**src/rtl/wfg_pkg.sv**
```systemverilog
// Shared definitions for the waveform generator and its PWM DAC stage.
package wfg_pkg;

  // Default sample width shared with the waveform generator.
  localparam int WFG_WIDTH = 8;

  // Width of the attenuation (right-shift) control.
  localparam int AMP_W = 2;

  // PWM DAC run state.
  typedef enum logic [0:0] {
    IDLE = 1'b0,
    RUN  = 1'b1
  } state_t;

endpackage : wfg_pkg

```
**src/rtl/pwm_frame_counter.sv**
```systemverilog
// Free-running PWM frame counter: counts 0..2^WIDTH-1 while running and
// flags the frame boundary (count zero on a running edge).
module pwm_frame_counter
  import wfg_pkg::*;
#(
  parameter int WIDTH = WFG_WIDTH
) (
  input  logic             clk,
  input  logic             rst,
  input  state_t           state,
  input  logic             en,
  output logic [WIDTH-1:0] cnt,
  output logic             is_boundary
);

  logic [WIDTH-1:0] cnt_r;
  logic             run_s;

  // The counter only advances on edges that keep the block in RUN; an edge
  // in RUN with en low aborts the frame, so it must not count as a boundary.
  assign run_s = (state == RUN) && en;

  // Wrapping frame counter; cleared whenever the block is not running.
  always_ff @(posedge clk) begin
    if (rst) begin
      cnt_r <= {WIDTH{1'b0}};
    end else if (run_s) begin
      cnt_r <= cnt_r + {{(WIDTH-1){1'b0}}, 1'b1};
    end else begin
      cnt_r <= {WIDTH{1'b0}};
    end
  end

  assign cnt         = cnt_r;
  assign is_boundary = run_s && (cnt_r == {WIDTH{1'b0}});

endmodule : pwm_frame_counter

```
**src/rtl/waveform_pwm_dac.sv**
```systemverilog
// PWM DAC for the waveform generator's sample stream. Each frame lasts
// 2^WIDTH clocks; the attenuated sample is latched at the frame boundary so
// the duty cycle never changes mid-frame.
// Optional feature: define WFG_FRAME_STROBE_EN to add the frame_start port,
// a one-cycle strobe aligned with the first pwm_out cycle of each frame.
module waveform_pwm_dac
  import wfg_pkg::*;
#(
  parameter int WIDTH = WFG_WIDTH
) (
  input  logic             clk,
  input  logic             rst,
  input  logic             en,
  input  logic [WIDTH-1:0] in,
  input  logic [AMP_W-1:0] amp,
  output logic             pwm_out,
  output logic [WIDTH-1:0] duty
`ifdef WFG_FRAME_STROBE_EN
  ,
  output logic             frame_start
`endif
);

  state_t           state_r;
  state_t           state_s;
  logic [WIDTH-1:0] cnt_s;
  logic             is_boundary_s;
  logic [WIDTH-1:0] duty_r;
  logic [WIDTH-1:0] duty_eff_s;
  logic             pwm_r;

  pwm_frame_counter #(
    .WIDTH(WIDTH)
  ) u_counter (
    .clk        (clk),
    .rst        (rst),
    .state      (state_r),
    .en         (en),
    .cnt        (cnt_s),
    .is_boundary(is_boundary_s)
  );

  // State register.
  always_ff @(posedge clk) begin
    if (rst) begin
      state_r <= IDLE;
    end else begin
      state_r <= state_s;
    end
  end

  // Next-state logic: en alone decides between running and idling.
  always_comb begin
    state_s = state_r;
    case (state_r)
      IDLE: begin
        if (en) begin
          state_s = RUN;
        end else begin
          state_s = IDLE;
        end
      end
      RUN: begin
        if (en) begin
          state_s = RUN;
        end else begin
          state_s = IDLE;
        end
      end
      default: begin
        state_s = IDLE;
      end
    endcase
  end

  // Duty in effect for this edge: fresh sample on a boundary, else the latch.
  always_comb begin
    duty_eff_s = duty_r;
    if (is_boundary_s) begin
      duty_eff_s = in >> amp;
    end else begin
      duty_eff_s = duty_r;
    end
  end

  // Duty latch: in and amp are only observed at frame boundaries.
  always_ff @(posedge clk) begin
    if (rst) begin
      duty_r <= {WIDTH{1'b0}};
    end else if (is_boundary_s) begin
      duty_r <= duty_eff_s;
    end else begin
      duty_r <= duty_r;
    end
  end

  // PWM comparator; forced low whenever the block is not staying in RUN.
  always_ff @(posedge clk) begin
    if (rst) begin
      pwm_r <= 1'b0;
    end else if ((state_r == RUN) && en) begin
      pwm_r <= (cnt_s < duty_eff_s);
    end else begin
      pwm_r <= 1'b0;
    end
  end

  assign pwm_out = pwm_r;
  assign duty    = duty_r;

`ifdef WFG_FRAME_STROBE_EN
  logic frame_start_r;

  // Frame strobe, high for the cycle following each boundary edge.
  always_ff @(posedge clk) begin
    if (rst) begin
      frame_start_r <= 1'b0;
    end else begin
      frame_start_r <= is_boundary_s;
    end
  end

  assign frame_start = frame_start_r;
`endif

endmodule : waveform_pwm_dac

```
**config.mk**
```make
export PLATFORM = ihp-sg13g2
export DESIGN_NAME = waveform_pwm_dac
export DESIGN_NICKNAME = d
export VERILOG_FILES = /design/src/rtl/wfg_pkg.sv /design/src/rtl/pwm_frame_counter.sv /design/src/rtl/waveform_pwm_dac.sv
export SDC_FILE = /design/constraint.sdc
export NUM_CORES = 1
export LEC_CHECK = 0
export BUFFER_PORTS_ARGS = -buffer_cell sg13g2_buf_2
export CAP_MARGIN = 20
export CORE_AREA = 17 17 80 83
export DETAILED_ROUTE_END_ITERATION = 10
export DIE_AREA = 0 0 97 100
export GPL_TIMING_DRIVEN = 0
export PLACE_DENSITY = 0.81
export SYNTH_ARGS = -nofsm -noshare
export SYNTH_HDL_FRONTEND = slang
export SYNTH_SLANG_ARGS = --single-unit
```
**constraint.sdc**
```tcl
create_clock -name clk -period 1.94 [get_ports clk]
set_input_delay 0.485 -clock clk [delete_from_list [all_inputs] [get_ports clk]]
set_output_delay 0.485 -clock clk [all_outputs]
set_load 0.01 [all_outputs]
```
# [Word-level counts from Yosys, hierarchy flattened]
# Index checks and enable logic that the tools add are counted.
[totals] register_bits=18 latchBits=0 ramBits=0 romBits=0 inputBits=13 output_inout_bits=9 elab_cells=14 n_memories=0
[op_classes] add_sub_neg=1 mul=0 div_mod_pow=0 n_lt_le_gt_ge=1 eq_ne=0 shift=1 mux=2 bitwise=1 n_reduce_logical=4
[ops] op="$add 8x1->8 const B" n=1
[ops] op="$logic_not 8->1" n=1
[ops] op="$lt 8x8->1" n=1
[ops] op="$mux 8" n=1
[ops] op="$shr 8x2->8" n=1
[ops] op="$logic_and 1x1->1" n=2
[ops] op="$reduce_or 2->1" n=1
[ops] op="$mux 1" n=1
[ops] op="$not 1->1" n=1

# [Longest topological paths before layout]
# Gate-level depths: netlist (run 1).
[logic_depth] word_depth=4 ltp_mapped=8 mapped_depth_nobuf=6

# [Cells and area by module]
# From an unflattened synthesis (run 1), not the netlist that was laid out.
[hier_totals] cells_unflattened=115 hier_area_um2=1990.2
[by_module_without_submodules] module="waveform_pwm_dac" n_inst=1 cells_per_inst=76 area_each_um2=1284.4 seq_area_each_um2=489.9
[by_module_without_submodules] module="pwm_frame_counter" n_inst=1 cells_per_inst=39 area_each_um2=705.8 seq_area_each_um2=391.9

# [Worst setup path after synthesis (run 1)]
# Ideal clock, no wire load.
[synth_timing] kind="input -> register" from="input amp[0]" to="register pwm_r (netlist: pwm_out)" arrival_time_ps=1282 required_ps=1810 setup_slack_ps=528 stages=7 n_path_buf=1 cell_sequence="buf_1 -> mux2_1 -> nand3b_1 -> nor2b_1 -> o21ai_1 -> a221oi_1 -> nand3_1"
[synth_between] elab_chain_cells=3
[synth_lines] element="start: declaration" line="waveform_pwm_dac.sv:15" source="input logic [AMP_W-1:0] amp,"
[synth_lines] element="$shr 8x2->8" line="waveform_pwm_dac.sv:80" source="duty_eff_s = in >> amp;"
[synth_lines] element="$mux 8" line="waveform_pwm_dac.sv:79" source="if (is_boundary_s) begin"
[synth_lines] element="$lt 8x8->1" line="waveform_pwm_dac.sv:102" source="pwm_r <= (cnt_s < duty_eff_s);"
[synth_lines] element="end signal: assignment" line="waveform_pwm_dac.sv:102"
[synth_lines] element="end: declaration" line="waveform_pwm_dac.sv:30" source="logic pwm_r;"
# No other way between the ends.
# A chain may end at the register's enable or synchronous reset.

# [Worst setup path after layout (run 1)]
[layout_timing] from="register u_counter.cnt_r[7] (netlist: u_counter.cnt[7])" to="register pwm_r (netlist: pwm_out)"
[layout_between] elab_chain_cells=4
[layout_lines] element="start: declaration" line="pwm_frame_counter.sv:16" source="logic [WIDTH-1:0] cnt_r;"
[layout_lines] element="start signal: assignment" line="pwm_frame_counter.sv:26" source="cnt_r <= {WIDTH{1'b0}};"
[layout_lines] element="start signal: assignment" line="pwm_frame_counter.sv:28" source="cnt_r <= cnt_r + {{(WIDTH-1){1'b0}}, 1'b1};"
[layout_lines] element="start signal: assignment" line="pwm_frame_counter.sv:30" source="cnt_r <= {WIDTH{1'b0}};"
[layout_lines] element="$logic_not 8->1" line="pwm_frame_counter.sv:35" source="assign is_boundary = run_s && (cnt_r == {WIDTH{1'b0}});"
[layout_lines] element="$logic_and 1x1->1" line="pwm_frame_counter.sv:35"
[layout_lines] element="$mux 8" line="waveform_pwm_dac.sv:79"
[layout_lines] element="$lt 8x8->1 (*)" line="waveform_pwm_dac.sv:102"
# Every way passes the cells marked *; elsewhere a longest branch is shown, timed or not.

==> qor.yml, run 1 <==
outcome:
  status: "finished clean"
worst_setup_path:
  crit_required_ns: 1.99
  worst-path-buf-inv: 3
  setup.worst_path.end_class: "flip-flop"
  crit_type: "flip-flop to flip-flop"
  cp.arrival_ns: 1.55
  crit_slowest_cell: "dfrbpq_1"
  cp-start-kind: "flip-flop"
  crit_family: "simple AND/OR/NAND/NOR gates"
  r2r_end: "pwm_out"
  r2r_slack_ns: 0.44
  reg2reg_depth: 9
  r2r_start: "u_counter.cnt[7]"
  slowest_delay_ns: 0.25
  cp_cell_sequence: "nor4_1, nand3_1, buf_4, buf_4, buf_1, nand2b_1, o21ai_1, a221oi_1, nand3_1"
  path_max_fanout: 8
timing:
  tns_ns: 0
  slew_headroom: 0.881
  drv_fanout: 0
  setup_viol: 0
  finalHoldViolations: 0
  rsz0062_at_grt: "no"
  fin_crit_sh: 0.773
  worst_clock_skew_ns: 0.00967
  tightest_slew_ns: 0.299
  fmax_mhz: 667
  min_period_ns: 1.50
  final_max_slew_viol_count: 0
logic_synthesis:
  synth.area.top_cells: "dfrbpq_1 42%, mux2_1 7.8%, nor2_1 4.5%"
  ys.flop_type: "dfrbpq_1"
  yosysSeqAreaShare: 0.422
  yosys.area.top_type_share: 0.422
  yosys.cell_types.count: 30
  ys_ff_latch: 18
  synth_cells: 130
  synth_common_cells: "18 x dfrbpq_1, 13 x nor2_1, 10 x nor2b_1"
  yosys.area.top_type: "dfrbpq_1"
  synth_warnings: 1
  synth.most_common_cell: "dfrbpq_1"
  synth_area_per_cell_um2: 16.1
  syn-cell-area_um2: 2090
flow_run:
  drv_cap: 0
floorplanning:
  die_h_um: 100
  tapCellCount: 0
  dieArea_um2: 9700
  rows: 16
  core-area_um2: 3770
  io-pin-count: 22
  start_util: 0.554
  die_w_um: 97
global_route:
  first_global_vias: 962
  grtUsageTotal: 0.0591
  gr-total-overflow: 0
  antenna_found_initial: 0
  grt_start_max_net_pins: 9
  grt_pass1_wl_um: 6030
final_layout:
  drive_above_1_share: 0.174
  fin_util: 0.657
  final_nets: 191
  finalNonFillerCells: 178
  area_growth_pct: 18.6
  antenna_cells: 0
detailed_routing:
  first_pass_iters: 4
  wl_per_cell_um: 21.0
  dr_wl_metal3_um: 1470
  route.metal4.wl_um: 162
  drt-metal2-wl_um: 2100
  top_layer: "Metal4"
  vias: 987
  antenna_left: 0
  drtIter0Drc: 51
  routed_wl_um: 3730
  via_per_inst: 5.54
  route.detailed.drc: 0
clocking:
  cts_tree: "built"
  cts_buffers: 5
  htree_levels: 2
  cts_sinks: 18
  clkLatencyLatePin_ns: 0.19
  cts_resized: 0
  clk_path_buf_depth: 2
  root_buffer: "buf_2"
  clk_pin_slew_ns: 0.06
  post_cts.repair.setup_buffers: 0
  ctsHoldBuffers: 0
pwr:
  p_clk_frac: 0.190
  peakVddDrop_mv: 1.57
  swShare: 0.167
  p_comb_frac: 0.103
  power.switching_uw: 121
  leakagePower_uw: 0.0944
  fin_total_pwr_uw: 723
  p_int_uw: 602
  seqPwrFrac: 0.707
  p_per_area_nw_per_um2: 292
place:
  gp_congestion: 0.473
  io_buffers: 19
  dp.final_hpwl_um: 3040
  dp_cells: 171
worst_hold_path:
  hp-class: "flip-flop to flip-flop"
  hold_path_end: "duty[0]"
  hp-start: "duty[0]"
  hold_depth: 2
==> cell type report <==
type	instances	area, um2
Tie cell	18	131
Sequential cell	18	882
Inverter	9	49.0
Fill cell	185	1290
Clock inverter	2	10.9
Clock buffer	5	45.4
Buffer	6	59.9
Timing Repair Buffer	24	209
Multi-Input combinational cell	96	1090
==> power by group through the flow <==
stage	Clock, uW	Combinational, uW	Sequential, uW
floorplan	0	50.2	520
global placement	0	69.8	520
detailed placement	0	73.8	520
CTS	142	74.0	511
global route	158	82.4	511
finish	138	74.3	511
==> logic make-up after synthesis <==
family | after synthesis | synth area share
simple gates | 60 | 0.258
flops | 18 | 0.422
mux | 14 | 0.143
xor+xnor | 7 | 0.0486
other cells | 1 | 0.00347
buf+inv | 15 | 0.0520
compound gates | 15 | 0.0728
==> state kept, by name, indices dropped and copies added, names as in the netlist <==
| register | flops |
|---|---|
| pwm_out | 1 |
| state_r | 1 |
| u_counter.cnt | 8 |
| duty | 8 |
==> worst register-to-register path, stage delays in order (launching register included) <==
cell      delay, ns
dfrbpq_1       0.25
nor4_1         0.24
nand3_1        0.14
buf_4          0.12
buf_4          0.08
buf_1          0.14
nand2b_1       0.07
o21ai_1        0.05
a221oi_1       0.17
nand3_1        0.11
==> layer usage <==
| layer | vias up | GRT usage |
|---|---|---|
| Metal3 | 33 | 0.0809 |
| Metal5 | - | 0 |
| Metal1 | 532 | - |
| Metal2 | 422 | 0.168 |
| Metal4 | 0 | 0.00107 |
==> cells in the final DEF, fill, tap and decap left out, types with 3 or more instances in the layout <==
cell type,n
mux2_2,3
tiehi,18
a21oi_1,6
nand2_1,9
nor2_1,13
mux2_1,9
buf_2,25
xnor2_1,5
nor2b_1,10
nand3_1,8
buf_1,8
o21ai_1,4
nand2b_1,7
dfrbpq_1,18
inv_1,11
==> through the flow <==
step	area [um2]	setup WS (ns)	hold WS, ns
2_1_floorplan	2220	0.528	0.305
6_report	2480	0.441	0.322
3_5_place_dp	2420	0.282	0.309
4_1_cts	2480	0.445	0.324
3_3_place_gp	2390	0.407	0.303
5_1_grt	2480	0.312	0.371
==> worst max-delay path by stage <==
| stage | start | endpoint | slack (ns) | cells past startpoint |
|---|---|---|---|---|
| floorplan | amp[0] | pwm_out | 0.53 | 7 |
| global placement | amp[1] | pwm_out | 0.41 | 8 |
| detailed placement | rst | pwm_out | 0.28 | 8 |
| CTS | u_counter.cnt[7] | pwm_out | 0.45 | 9 |
| global route | u_counter.cnt[7] | pwm_out | 0.31 | 9 |
| finish | u_counter.cnt[7] | pwm_out | 0.44 | 9 |
Note: power is estimated with default switching activity, not from simulation.
==> run 2, diff against run 1 <==
ABC_AREA = 1   (was not set)
CORE_AREA = not set   (was 17 17 80 83)
CORE_MARGIN = 17   (was not set)
CORE_UTILIZATION = 50   (was not set)
DIE_AREA = not set   (was 0 0 97 100)
PLACE_DENSITY = 0.79   (was 0.81)
clock period = 1.2 ns   (was 1.94 ns; I/O delays follow)
==> run 2 against run 1 <==
Net effect: final cell count increased by 17%; sequential power increased by 62%; setup slack worse by 0.42 ns; die area about the same; area after synthesis is 0.52% lower; non-clock buffer count stayed put; combinational power up 74%; flip-flop and latch count unchanged; first-iteration DRC count rose by 3.9%; maximum frequency rose by 27%; wire length decreased by 6.0%; count of clock-buffer cells in the layout stayed put.
==> qor.yml, run 2 <==
clocking:
  clkLatencyLatePin_ns: 0.20  # about the same
  cts_tree: "built"
  clk_path_buf_depth: 2  # unchanged
  htree_levels: 2  # unchanged
  root_buffer: "buf_2"
  cts_buffers: 5  # unchanged
  clk_pin_slew_ns: 0.06  # about the same
  cts_sinks: 18  # unchanged
final_layout:
  layout_commonest_cell: "nand2_1"
  area_growth_pct: 20.4
  final_nets: 221  # +16%
  mostFrequentLayoutCells: "40 x nand2_1, 26 x buf_2, 19 x nor2_1, 18 x tiehi, 16 x inv_1"
  drive_above_1_share: 0.298  # +0.124
  antenna_cells: 0  # unchanged
  fillers: 211  # +14%
timing:
  final_max_slew_viol_count: 0  # unchanged
  tightest_slew_ns: 0.153  # -0.145 ns
  fmax_mhz: 845  # +27%
  worst_clock_skew_ns: 0.00690  # -0.00277 ns
  min_period_ns: 1.18  # -0.315 ns
  rsz0062_at_grt: "yes"
  finalHoldViolations: 0  # unchanged
  fin_crit_sh: 0.986  # +0.214
  drv_fanout: 0  # unchanged
  fin_ws_ns: 0.0162  # -0.425 ns
  whs_ns: 0.265  # -0.0571 ns
  setup_viol: 0  # unchanged
  slew_headroom: 0.939  # +0.0580
floorplanning:
  die_h_um: 98.5  # -1.5%
  core-area_um2: 3860  # +2.3%
  die_w_um: 98.5  # +1.6%
  io-pin-count: 22  # unchanged
  start_util: 0.539  # -0.0153
  rows: 16  # unchanged
  tapCellCount: 0  # unchanged
  dieArea_um2: 9710  # about the same
worst_setup_path:
  crit_path_frequent_cell: "nand2_2"
  crit_family: "simple AND/OR/NAND/NOR gates"
  crit_required_ns: 1.28  # -0.71 ns
  cp.arrival_ns: 1.26  # -0.29 ns
  setup.worst_path.end_class: "flip-flop"
  worst-path-buf-inv: 2  # -1
  crit_slowest_cell: "dfrbpq_2"
  crit_type: "flip-flop to flip-flop"
  cp-start-kind: "flip-flop"
  slowest_delay_ns: 0.20  # -0.05 ns
  path_max_fanout: 8  # unchanged
  cp_cell_sequence: "inv_4, nand2_2, nor2_2, nor2b_2, buf_8, nand2_2, nand2_2, nor2b_2, nor2_2, nand2_2, nand2_2, nand2_2, nand2_2, nand2_2, a21oi_2"
detailed_routing:
  first_pass_iters: 4  # unchanged
  route.detailed.drc: 0  # unchanged
  vias: 1032  # +4.6%
  drt-metal2-wl_um: 1990  # -5.4%
  via_per_inst: 4.96  # -11%
  routed_wl_um: 3510  # -6.0%
  wl_per_cell_um: 16.9  # -20%
  route.metal4.wl_um: 77  # -52%
  drtIter0Drc: 53  # +3.9%
  dr_wl_metal3_um: 1440  # -1.7%
  antenna_left: 0  # unchanged
logic_synthesis:
  synth_warnings: 1  # unchanged
  synth_common_cells: "42 x nand2_1, 19 x nor2_1, 18 x dfrbpq_1, 14 x inv_1, 12 x nand2_2"
  syn-cell-area_um2: 2080  # -0.52%
  ys_ff_latch: 18  # unchanged
  yosys.area.top_type_share: 0.424  # +0.00222
  synth_cells: 158  # +22%
  yosys.cell_types.count: 22  # -27%
  synth_area_per_cell_um2: 13.2  # -18%
  yosysSeqAreaShare: 0.424  # +0.00222
  ys.flop_type: "dfrbpq_1"
  synth.most_common_cell: "nand2_1"
  synth.area.top_cells: "dfrbpq_1 42%, nand2_1 15%, nor2_1 6.6%"
  yosys.area.top_type: "dfrbpq_1"
place:
  io_buffers: 18  # -1
  dp.final_hpwl_um: 2780  # -8.5%
  place_ws_ns: -0.304  # -0.586 ns
  gp_congestion: 0.440  # -7.0%
global_route:
  first_global_vias: 976  # +1.5%
  busiest_layer: "Metal2"
  gr-total-overflow: 0  # unchanged
  grtUsagemetal4: 0  # -0.00107
  grt_pass1_wl_um: 5740  # -4.9%
  grtUsageTotal: 0.0558  # -0.00322
  grt_start_max_net_pins: 9  # unchanged
  metal3_usage: 0.0843  # +0.00343
  metal2_usage: 0.147  # -0.0210
  antenna_found_initial: 0  # unchanged
flow_run:
  drv_cap: 0  # unchanged
pwr:
  peakVddDrop_mv: 3.83  # +140%
  p_per_area_nw_per_um2: 472  # +62%
  leakagePower_uw: 0.0960  # +1.8%
outcome:
  status: "finished clean"
worst_hold_path:
  hp-class: "input port to flip-flop"
run 2: changes by cell type after synthesis, moves of 5 or more:
cell,before,now
inv_1,9,14
mux2_1,9,0
nand2_1,9,42
nand2_2,0,12
nand2b_1,7,2
nor2_1,13,19
nor2_2,0,6
nor2b_1,10,4
nor3_1,2,8
xnor2_1,5,0
run 2: per-stage QoR:
step | std cells | instance area [um2] | total power, uW | setup TNS, ns | util
floorplan | 175 | 2200 | 928 | 0 | -
global placement | 193 | 2370 | 960 | -0.117 | 0.613
detailed placement | 197 | 2400 | 966 | -0.552 | 0.621
CTS | 206 | 2480 | 1190 | 0 | 0.643
global route | 208 | 2510 | 1240 | -0.0971 | 0.649
finish | 208 | 2510 | 1180 | 0 | 0.649
run 2: kinds of logic after synthesis:
logic type             count (synthesis)  share of synthesized area
buffers and inverters                 21                     0.0828
flip-flops                            18                      0.424
AND/OR/NAND/NOR                      105                      0.427
other                                  1                    0.00349
AO/OA/AOI/OAI                         13                     0.0627
run 2: path summary, 6_finish.rpt:
path,start,to,slack (ns),cells after the start
hold / removal,en,state_r,0.26,2
setup reg to reg,u_counter.cnt[6],pwm_out,0.02,15
setup / recovery,u_counter.cnt[6],pwm_out,0.02,15
hold reg to reg,u_counter.cnt[0],u_counter.cnt[0],0.29,1
run 2: what timing repair did:
item | in CTS | in global routing
setup endpoints to repair | 1 | 2
hold buffers | 0 | 0
gates resized for setup | 11 | 2
setup buffers | 3 | 2
gates cloned | 0 | 0
pin swaps | 1 | 4
run 2: layer usage:
metal	share of wire	up-vias
Metal1	-	586
Metal2	0.57	429
Metal3	0.41	17
Metal4	0.022	0
Metal5	0	-
run 2: worst register-to-register path: cells and delay by family, from the launching register on:
family	cells	stage delay, ns
AO/OA/AOI/OAI	1	0.05
buffers and inverters	2	0.13
flip-flops	1	0.20
AND/OR/NAND/NOR	12	0.67
run 2: power by group:
group / internal [uW] / switching (uW)
Combinational: 53.2 / 75.6
Clock: 87.9 / 139
Sequential: 823 / 3.87
Total: 964 / 218
run 2: cell type report:
class,count,area (um2),share of cell area
plain buffers,3,39.9,0.0159
flip-flops and latches,18,894,0.357
repair buffers,27,249,0.0992
clock inverters,2,10.9,0.00434
inverters,17,109,0.0434
clock buffers,5,45.4,0.0181
multi-input cells,118,1030,0.410
tie cells,18,131,0.0521
